<file path="src/rtl/td4x_core.sv">
// td4x_core: TD4-compatible CPU with generalised widths, CALL/RET stack, step enable and self-jump halt.
// Latency: one instruction per CLOCK edge when ce=1; rom_addr is the PC combinationally, no pipeline.
// Backpressure: ce=0 or a sticky halt freezes all state; `define TD4X_DEBUG_EN adds the regsel/regdat debug mux.
module td4x_core #(
  parameter int DW          = 8,
  parameter int PW          = 8,
  parameter int IW          = 4,
  parameter int OW          = 4,
  parameter int STACK_DEPTH = 4
) (
  input  logic          CLOCK,
  input  logic          RESET,
  input  logic          ce,
  output logic [PW-1:0] rom_addr,
  input  logic [DW+3:0] rom_data,
  input  logic [IW-1:0] IN,
  output logic [OW-1:0] OUT,
  output logic          halt,
  output logic          stack_err
`ifdef TD4X_DEBUG_EN
  ,
  input  logic [2:0]    regsel,
  output logic [DW-1:0] regdat
`endif
);

  localparam int SPW   = $clog2(STACK_DEPTH + 1);
  localparam int SLOTS = 1 << SPW;

  localparam logic [3:0] OP_RET  = 4'hC;
  localparam logic [3:0] OP_CALL = 4'hD;
  localparam logic [3:0] OP_JNC  = 4'hE;

  logic [PW-1:0]  pc, pc_nxt, pc_inc, tgt;
  logic [DW-1:0]  a, a_nxt, b, b_nxt;
  logic [DW-1:0]  im, src, alu_r;
  logic           c, c_nxt, alu_c;
  logic [OW-1:0]  out_r, out_nxt;
  logic [SPW-1:0] sp, sp_nxt;
  logic           halt_nxt, err_nxt, push, exec;
  logic [3:0]     op;
  // Sized to the full sp range so sp indexes it directly; slots >= STACK_DEPTH are never written.
  logic [PW-1:0]  stk [SLOTS];

  assign op       = rom_data[DW+3:DW];
  assign im       = rom_data[DW-1:0];
  assign tgt      = PW'(im);
  assign pc_inc   = pc + PW'(1);
  assign exec     = ce & ~halt;
  assign rom_addr = pc;
  assign OUT      = out_r;

  always_comb begin
    src = '0;
    case (op)
      4'h0, 4'h4:             src = a;
      4'h1, 4'h5, 4'h8, 4'h9: src = b;
      4'h2, 4'h6:             src = DW'(IN);
      default:                src = '0;
    endcase
  end

  assign {alu_c, alu_r} = {1'b0, src} + {1'b0, im};

  always_comb begin
    pc_nxt   = pc_inc;
    a_nxt    = a;
    b_nxt    = b;
    c_nxt    = alu_c;
    out_nxt  = out_r;
    sp_nxt   = sp;
    halt_nxt = halt;
    err_nxt  = stack_err;
    push     = 1'b0;
    case (op)
      4'h0, 4'h1, 4'h2, 4'h3: a_nxt = alu_r;
      4'h4, 4'h5, 4'h6, 4'h7: b_nxt = alu_r;
      4'h8, 4'h9, 4'hA, 4'hB: out_nxt = alu_r[OW-1:0];
      OP_RET: begin
        c_nxt = 1'b0;
        if (sp != '0) begin
          pc_nxt = stk[sp - SPW'(1)];
          sp_nxt = sp - SPW'(1);
        end else begin
          err_nxt = 1'b1;
        end
      end
      OP_CALL: begin
        c_nxt  = 1'b0;
        pc_nxt = tgt;
        if (sp < SPW'(STACK_DEPTH)) begin
          push   = 1'b1;
          sp_nxt = sp + SPW'(1);
        end else begin
          err_nxt = 1'b1;
        end
      end
      OP_JNC: begin
        c_nxt = 1'b0;
        if (!c) pc_nxt = tgt;
      end
      default: begin
        // JMP onto itself is the program's way of saying "done".
        c_nxt  = 1'b0;
        pc_nxt = tgt;
        if (tgt == pc) halt_nxt = 1'b1;
      end
    endcase
  end

  always_ff @(posedge CLOCK) begin
    if (RESET) begin
      pc        <= '0;
      a         <= '0;
      b         <= '0;
      c         <= 1'b0;
      out_r     <= '0;
      sp        <= '0;
      halt      <= 1'b0;
      stack_err <= 1'b0;
    end else if (exec) begin
      pc        <= pc_nxt;
      a         <= a_nxt;
      b         <= b_nxt;
      c         <= c_nxt;
      out_r     <= out_nxt;
      sp        <= sp_nxt;
      halt      <= halt_nxt;
      stack_err <= err_nxt;
    end
  end

  always_ff @(posedge CLOCK) begin
    if (!RESET && exec && push) stk[sp] <= pc_inc;
  end

`ifdef TD4X_DEBUG_EN
  logic [DW-1:0] tos;
  assign tos = (sp == '0) ? '0 : DW'(stk[sp - SPW'(1)]);

  always_comb begin
    regdat = '0;
    case (regsel)
      3'd0:    regdat = DW'(pc);
      3'd1:    regdat = a;
      3'd2:    regdat = b;
      3'd3:    regdat = tos;
      3'd4:    regdat = DW'({halt, stack_err, sp, c});
      3'd5:    regdat = DW'(out_r);
      3'd6:    regdat = DW'(IN);
      default: regdat = '0;
    endcase
  end
`endif

endmodule
</file>
<file path="config.mk">
export PLATFORM = asap7
export DESIGN_NAME = td4x_core
export DESIGN_NICKNAME = d
export VERILOG_FILES = /design/src/rtl/td4x_core.sv
export SDC_FILE = /design/constraint.sdc
export NUM_CORES = 1
export LEC_CHECK = 0
export BUFFER_PORTS_ARGS = -buffer_cell BUFx4_ASAP7_75t_R
export CAP_MARGIN = 40
export CORE_MARGIN = 1.5
export CORE_UTILIZATION = 39
export CORNER = TC
export CTS_CLUSTER_DIAMETER = 10
export DETAILED_ROUTE_END_ITERATION = 10
export PLACE_DENSITY = 0.64
export SLEW_MARGIN = 20
export SYNTH_ARGS = -nofsm -noshare
export SYNTH_HDL_FRONTEND = slang
export SYNTH_SLANG_ARGS = --single-unit
</file>
<file path="constraint.sdc">
# times in ps, capacitances in fF
create_clock -name CLOCK -period 530 [get_ports CLOCK]
set_clock_uncertainty 15 [all_clocks]
set_input_delay 132.5 -clock CLOCK [delete_from_list [all_inputs] [get_ports CLOCK]]
set_output_delay 132.5 -clock CLOCK [all_outputs]
set_load 1 [all_outputs]
</file>
Word level (Yosys, flattened, before mapping)
Memory sizes are Yosys's and may differ from the RTL's.
Index checks and enable logic that the tools add are counted.
{"block": "word_totals", "mem_count": 1, "wordCells": 71, "input_bits": 19, "regBits": 34, "ramBits": 64, "out_inout_bits": 14}
{"name": "stk", "depth": 8, "word_bits": 8, "read_ports": 1, "rd_ports_with_merged_regs": 0, "wr": 1, "line": "43", "rtl": "logic [PW-1:0] stk [SLOTS];"}
{"block": "classes", "eq_ne": 19, "bitwise_logic": 3, "addsub": 4, "reduce_logical": 20, "order_cmp": 1, "n_mux": 15}
{"cell": "8-bit one-hot mux with 3 select lines", "n": 2}
{"cell": "4-bit == test (second input constant)", "n": 7}
{"cell": "4-bit by 3-bit == test with 1-bit output (second input constant)", "n": 4}
{"cell": "8-bit 2-to-1 mux", "n": 2}
{"cell": "4-bit OR reduction", "n": 4}
{"cell": "15-bit OR reduction", "n": 1}
{"cell": "12-bit OR reduction", "n": 1}
{"cell": "8-bit by 8-bit adder with 9-bit output", "n": 1}
{"cell": "8-bit by 1-bit adder with 8-bit output (second input constant)", "n": 1}
{"cell": "4-bit by 2-bit == test with 1-bit output (second input constant)", "n": 2}
{"cell": "8-bit == test", "n": 1}
{"cell": "2-bit inequality test (second input constant)", "n": 4}
{"cell": "4-bit AND reduction", "n": 2}
{"cell": "1-bit 2-to-1 mux", "n": 7}
{"cell": "3-bit 2-to-1 mux", "n": 2}
{"cell": "3-bit one-hot mux with 2 select lines", "n": 1}
{"cell": "2-bit AND reduction", "n": 3}
{"cell": "4-bit by 1-bit == test with 1-bit output (second input constant)", "n": 1}
{"cell": "4-bit zero test", "n": 1}
{"cell": "2-bit OR reduction", "n": 2}
{"cell": "3-bit by 1-bit adder with 3-bit output (second input constant)", "n": 1}
{"cell": "3-bit < comparator (second input constant)", "n": 1}
{"cell": "3-bit AND reduction", "n": 1}
{"cell": "3-bit nonzero test", "n": 1}
{"cell": "7 further kinds", "n": 9}

Logic depth before layout (Yosys ltp)
Gate-level depths: netlist of the first run.
{"block": "logic_depth", "depth_word": 6, "mapped_depth": 11}

Worst setup path after synthesis of the first run
No wires, ideal clock.
{"block": "synth_path", "kind": "input -> register", "startpoint": "input port rom_data[9]", "endpoint": "register b[6]", "arrival_time_ps": 400.7, "cell_stages": 11, "n_path_buf": 2, "setup_ps": 17.2, "t_required_ps": 497.8, "setup_slack_ps": 97.1, "cell_sequence": "BUFx6f > BUFx2 > NAND2x1 > AO21x1 > NAND2x1 > FAx1 > OA211x2 > OA31x2 > XOR2x1 > AO21x1 > AND2x2"}
{"block": "synth_via", "elab_chain_cells": 4, "word_cells_on_any_way": 16}
{"item": "start: declaration", "line": "15", "rtl": "input logic [DW+3:0] rom_data,"}
{"item": "4-bit == test, or another cell as far along", "line": "55", "rtl": "case (op)"}
{"item": "4-bit OR reduction or 2-bit OR reduction (tied branches)", "line": "55"}
{"item": "8-bit one-hot mux with 3 select lines", "line": "55"}
{"item": "8-bit by 8-bit adder with 9-bit output", "line": "63", "rtl": "assign {alu_c, alu_r} = {1'b0, src} + {1'b0, im};"}
{"item": "end signal: assignment", "line": "124", "rtl": "b <= b_nxt;"}
{"item": "end: declaration", "line": "35", "rtl": "logic [DW-1:0] a, a_nxt, b, b_nxt;"}
Parallel ways exist; a longest one is shown, timed or not.
A chain may end at the register's enable or synchronous reset.

Worst setup path in the final report of the first run
{"block": "layout_path", "startpoint": "input port rom_data[9]", "endpoint": "register a[6]"}
{"block": "layout_via", "elab_chain_cells": 4, "word_cells_on_any_way": 16}
{"item": "4-bit == test, or another cell as far along", "line": "55"}
{"item": "4-bit OR reduction or 2-bit OR reduction (tied branches)", "line": "55"}
{"item": "8-bit one-hot mux with 3 select lines", "line": "55"}
{"item": "8-bit by 8-bit adder with 9-bit output", "line": "63"}
{"item": "end signal: assignment", "line": "123", "rtl": "a <= a_nxt;"}
{"item": "end: declaration", "line": "35"}
Parallel ways exist; a longest one is shown, timed or not.

==> results_dict.tcl, run 1 <==
set metrics [dict create \
    status "completed" \
    rows 44 \
    syn-num-nets 473 \
    maxSlewHeadroom_pct 50.4 \
    core_um2 144 \
    die_w_um 15.1 \
    fin_crit_ps 397 \
    yosysSeqAreaShare_pct 33.6 \
    max_cap_viol_count 0 \
    syn_area_per_cell_um2 0.126 \
    wirelength_mm 1.19 \
    path_clk_slew_ps 23 \
    cp_data_arrival_time_ps 431 \
    cts_buffers 9 \
    final_area_um2 63.1 \
    root_buffer "BUFx4" \
    placed_area_um2 60.8 \
    first_global_vias 3567 \
    fin_nets 492 \
    worstPathRequired_ps 564 \
    cts_hold_buffers 0 \
    fin_crit_sh_pct 74.9 \
    cp_max_fo 26 \
    critPathKind "in2reg" \
    crit_path_end_kind "register" \
    routed_via_density 7.02 \
    hold_viol_final 0 \
    dieArea_um2 228 \
    fin_cells 565 \
    yosysMostFrequentCell "DFFHQNx1" \
    async_reset_ff_share_pct 0 \
    ios 33 \
    die_h_um 15.1 \
    cts_resized 0 \
    synth_warnings 3 \
    cts_tree "built" \
    portBuffers 32 \
    fin_tns_setup_ps 0 \
    yosys-top-cells-area "DFFHQNx1, AO21x1, NOR2x1" \
    tightest_slew_ps 159 \
    ys.flop_type "DFFHQNx1" \
    post-synth-top-area-cell "DFFHQNx1" \
    first_pass_iters 4 \
    dp.final_hpwl_um 862 \
    grt_max_degree 29 \
    ir_drop_uv 1840 \
    syn_inst 453 \
    vias 3968 \
    antenna_left 0 \
    p_leak_nw 57.1 \
    h-tree-depth 3 \
    dpl.cell_count 549 \
    yosys-top-cells-count "DFFHQNx1, AO21x1, INVx1" \
    drtIter0Drc 72 \
    hp-class "reg2reg" \
    clock-sinks 66 \
    ys_types 39 \
    cp-start-kind "input pin" \
    p_per_area_nw_per_um2 5940 \
    fin_util_pct 43.9 \
    initial_utilization_pct 39.8 \
    grt_pass1_wl_mm 1.85 \
    syn-cell-area_um2 57.2 \
    ys_ff_latch 66 \
    areaGrowthSynthToFinish_pct 10.3 \
    setup_viol 0 \
    drc 0 \
    gr-usage-all-layers_pct 6.48 \
    clockBufferDepth 2 \
    slew_violations 0 \
    seq_area_um2 19.2 \
    fmax_ghz 2.52 \
    wire_per_inst_um 2.10 \
    drive_gt1_share_pct 33.3 \
    clk_latency_ps 64 \
    fillers 720 \
    rsz0062_at_grt "false" \
    cts_setup_buffers 0 \
    routabilityCongestion 0.543 \
    grt-ovfl-total 0 \
    yosys.area.top_type_share_pct 33.6 \
    diodes 0 \
    multi_input_area_um2 33.6 \
]
-- worst max-delay path, stage by stage --
cell and delay [ps]:
BUFx4 40, NAND2x1 23, OA21x2 25, OR3x1 21, NAND2x1 13, FAx1 30
OA211x2 40, OA31x2 35, XOR2x1 25, AO21x1 21, AND2x2 20
-- stage by stage --
step	worst slack [ps]	total power [mW]	hold slack, ps
floorplan	97.1	0.232	44.3
detailed placement	69.1	0.244	47.9
global placement	72.9	0.244	48.0
CTS	139	0.376	48.1
finish	133	0.375	48.0
global route	130	0.386	49.0
-- flip-flops by register name (all words and copies together) (netlist names) --
signal and flops:
a 8, OUT 4, stk 32, rom_addr 8, c 1, halt 1
b 8, stack_err 1, sp 3
-- path summary, 6_finish.rpt --
kind | from | endpoint | slack [ps] | cells past startpoint
hold / removal | c | c | 48 | 1
setup reg to reg | sp[1] | rom_addr[1] | 154 | 9
hold reg to reg | c | c | 48 | 1
setup / recovery | rom_data[9] | a[6] | 133 | 11
-- per-layer routing --
metal | vias to the layer above | global-route usage (%) | wire length, um
M7 | - | 0 | 0
M6 | 0 | 0 | 0
M5 | 0 | 2.90 | 46
M4 | 37 | 1.45 | 84
M3 | 190 | 11.3 | 529
M2 | 2164 | 16.1 | 528
M1 | 1577 | - | -
-- report_power, final --
part | total, mW | switching, mW | leakage, nW | internal, mW
Sequential | 0.171 | 0.00939 | 14.6 | 0.162
Combinational | 0.0670 | 0.0312 | 39.4 | 0.0358
Clock | 0.137 | 0.0588 | 3.11 | 0.0778
-- placed cells by master (no fill, tap or decap), types with 13 or more instances in the layout --
master / synthesis / layout
NAND2x1: 37 / 37
OR2x2: 13 / 13
NOR2x1: 39 / 39
DFFHQNx1: 66 / 66
OA211x2: 25 / 25
OA21x2: 19 / 19
OR3x1: 17 / 17
INVx1: 42 / 42
BUFx4: 0 / 41
AO21x1: 64 / 64
AND3x1: 14 / 14
XNOR2x2: 17 / 17
-- logic make-up (layout without fill, tap and decap cells) --
kind of cell | Yosys count | in the layout | synth area share (%)
AO/OA/AOI/OAI | 144 | 144 | 27.3
AND/OR/NAND/NOR | 139 | 139 | 22.0
buffers and inverters | 70 | 94 | 7.65
flip-flops | 66 | 66 | 33.6
XOR/XNOR | 29 | 29 | 8.18
adder cells (fa/ha/maj) | 5 | 5 | 1.27
-- layout make-up --
cell class	count	share of cell area, %
multi-input combinational	317	53.2
inverter	44	3.14
timing repair buffer	34	5.45
tap	88	4.07
clock inverter	3	0.439
sequential	66	30.5
clock buffer	13	3.21
Power figures use the tool's default switching activity.
==> run 2: changes to the inputs <==
Clock period 530 ps to 370 ps, I/O delays scaled along.
==> results_dict.tcl, run 2 (same netlist as run 1, synthesis figures left out) <==
set metrics [dict create \
    wl_m4_um 66 \
    fin_crit_ps 329 \
    hold_ws_ps 35.9 \
    dpl.cell_count 603 \
    reg2reg_from "a[0]" \
    dieArea_um2 228 \
    crit_chain "BUFx4 > OR2x6 > AO21x1 > NAND2x1 > FAx1 > BUFx3 > XNOR2x2 > XNOR2x2 > NAND2x1 > OA211x2" \
    cts_hold_buffers 0 \
    regMostFlops "stk" \
    wire_per_inst_um 1.91 \
    drc 0 \
    wl_m2_um 531 \
    max_cap_viol_count 0 \
    diodes 0 \
    slew_violations 0 \
    cp-start-kind "input pin" \
    worstPathRequired_ps 405 \
    initial_utilization_pct 39.8 \
    wl_m3_um 550 \
    cts_resized 0 \
    path_clk_slew_ps 24 \
    largest_reg_flops 32 \
    portBuffers 32 \
    crit_start "rom_data[11]" \
    layout_setup_ws_ps 41.0 \
    p_leak_nw 66.8 \
    setup_viol 0 \
    maxSlewHeadroom_pct 75.3 \
    clk_latency_ps 64 \
    mostFrequentLayoutCell "DFFHQNx1" \
    gr-usage-all-layers_pct 6.47 \
    critPathMaxStageDelay_ps 40 \
    routed_via_density 6.77 \
    ios 33 \
    antenna_left 0 \
    core_um2 144 \
    cts_setup_buffers 0 \
    fmax_ghz 3.04 \
    routabilityCongestion 0.552 \
    pre_cts_ws_ps -27.7 \
    holdPathEnd "a[5]" \
    status "completed" \
    vias 4190 \
    fin_crit_sh_pct 88.9 \
    critPathKind "in2reg" \
    r2r_slack_ps 46 \
    cp_data_arrival_time_ps 364 \
    final_cell_mix "DFFHQNx1, AO21x1, BUFx3, INVx1, BUFx4" \
    hp-class "in2reg" \
    cts_buffers 9 \
    drtIter0Drc 101 \
    grt_pass1_wl_mm 1.88 \
    worstHoldPathCells 2 \
    fin_util_pct 47.7 \
    cts_tree "built" \
    placed_area_um2 66.0 \
    final_area_um2 68.6 \
    rows 44 \
    root_buffer "BUFx4" \
    die_w_um 15.1 \
    die_h_um 15.1 \
    grt_max_degree 29 \
    crit_path_end_kind "register" \
    first_global_vias 3920 \
    timing.rr.end "c" \
    clock-sinks 66 \
    fin_cells 619 \
    rr_worst_depth 9 \
    rsz0062_at_grt "false" \
    tightest_slew_ps 79.2 \
    min-delay-start "RESET" \
    first_pass_iters 3 \
    hold_viol_final 0 \
    ir_drop_uv 3180 \
    areaGrowthSynthToFinish_pct 19.9 \
    dp.final_hpwl_um 924 \
    p_per_area_nw_per_um2 8310 \
    cp_max_fo 5 \
    grt-ovfl-total 0 \
    fin_nets 546 \
    wirelength_mm 1.19 \
    crit_slowest_cell "XNOR2x2" \
    h-tree-depth 3 \
    clockBufferDepth 2 \
    drive_gt1_share_pct 40.1 \
]
-- run 2: critical path, delay by kind of cell --
| family | cells | cell delay [ps] |
|---|---|---|
| XOR/XNOR | 2 | 68 |
| adder cells (fa/ha/maj) | 1 | 26 |
| AO/OA/AOI/OAI | 2 | 59 |
| AND/OR/NAND/NOR | 3 | 64 |
| buffers and inverters | 2 | 54 |
-- run 2: cell type report --
| type | instances | area [um2] |
|---|---|---|
| repair buffers | 88 | 8.63 |
| clock inverters | 3 | 0.248 |
| well taps | 88 | 2.57 |
| inverters | 44 | 1.98 |
| flip-flops and latches | 66 | 19.2 |
| clock buffers | 13 | 2.30 |
| fillers | 750 | 75.1 |
| multi-input cells | 317 | 33.6 |
-- run 2: routing by layer --
metal  global-route usage [%]  share of wire [%]
M2                       15.1                 45
M3                       12.3                 46
M4                       1.43                5.6
M5                       2.54                3.0
M6                          0                  0
M7                          0                  0
-- run 2: worst max-delay path by stage --
stage / endpoint / slack [ps] / depth (start not counted)
after global routing: c / 32 / 9
final: b[2] / 41 / 10
after detailed placement: OUT[2] / -28 / 10
after CTS: OUT[2] / 44 / 10
after global placement: OUT[2] / -27 / 10
after floorplan: c / -18 / 11
-- run 2: power by group --
group / internal (mW) / switching, mW
combinational: 0.0613 / 0.0492
clock: 0.130 / 0.0852
sequential: 0.232 / 0.0115
-- run 2: through the flow --
step | total power [mW] | setup TNS (ps)
global placement | 0.362 | -327
CTS | 0.572 | 0
detailed placement | 0.363 | -374
finish | 0.570 | 0
floorplan | 0.333 | -41.1
global route | 0.585 | 0
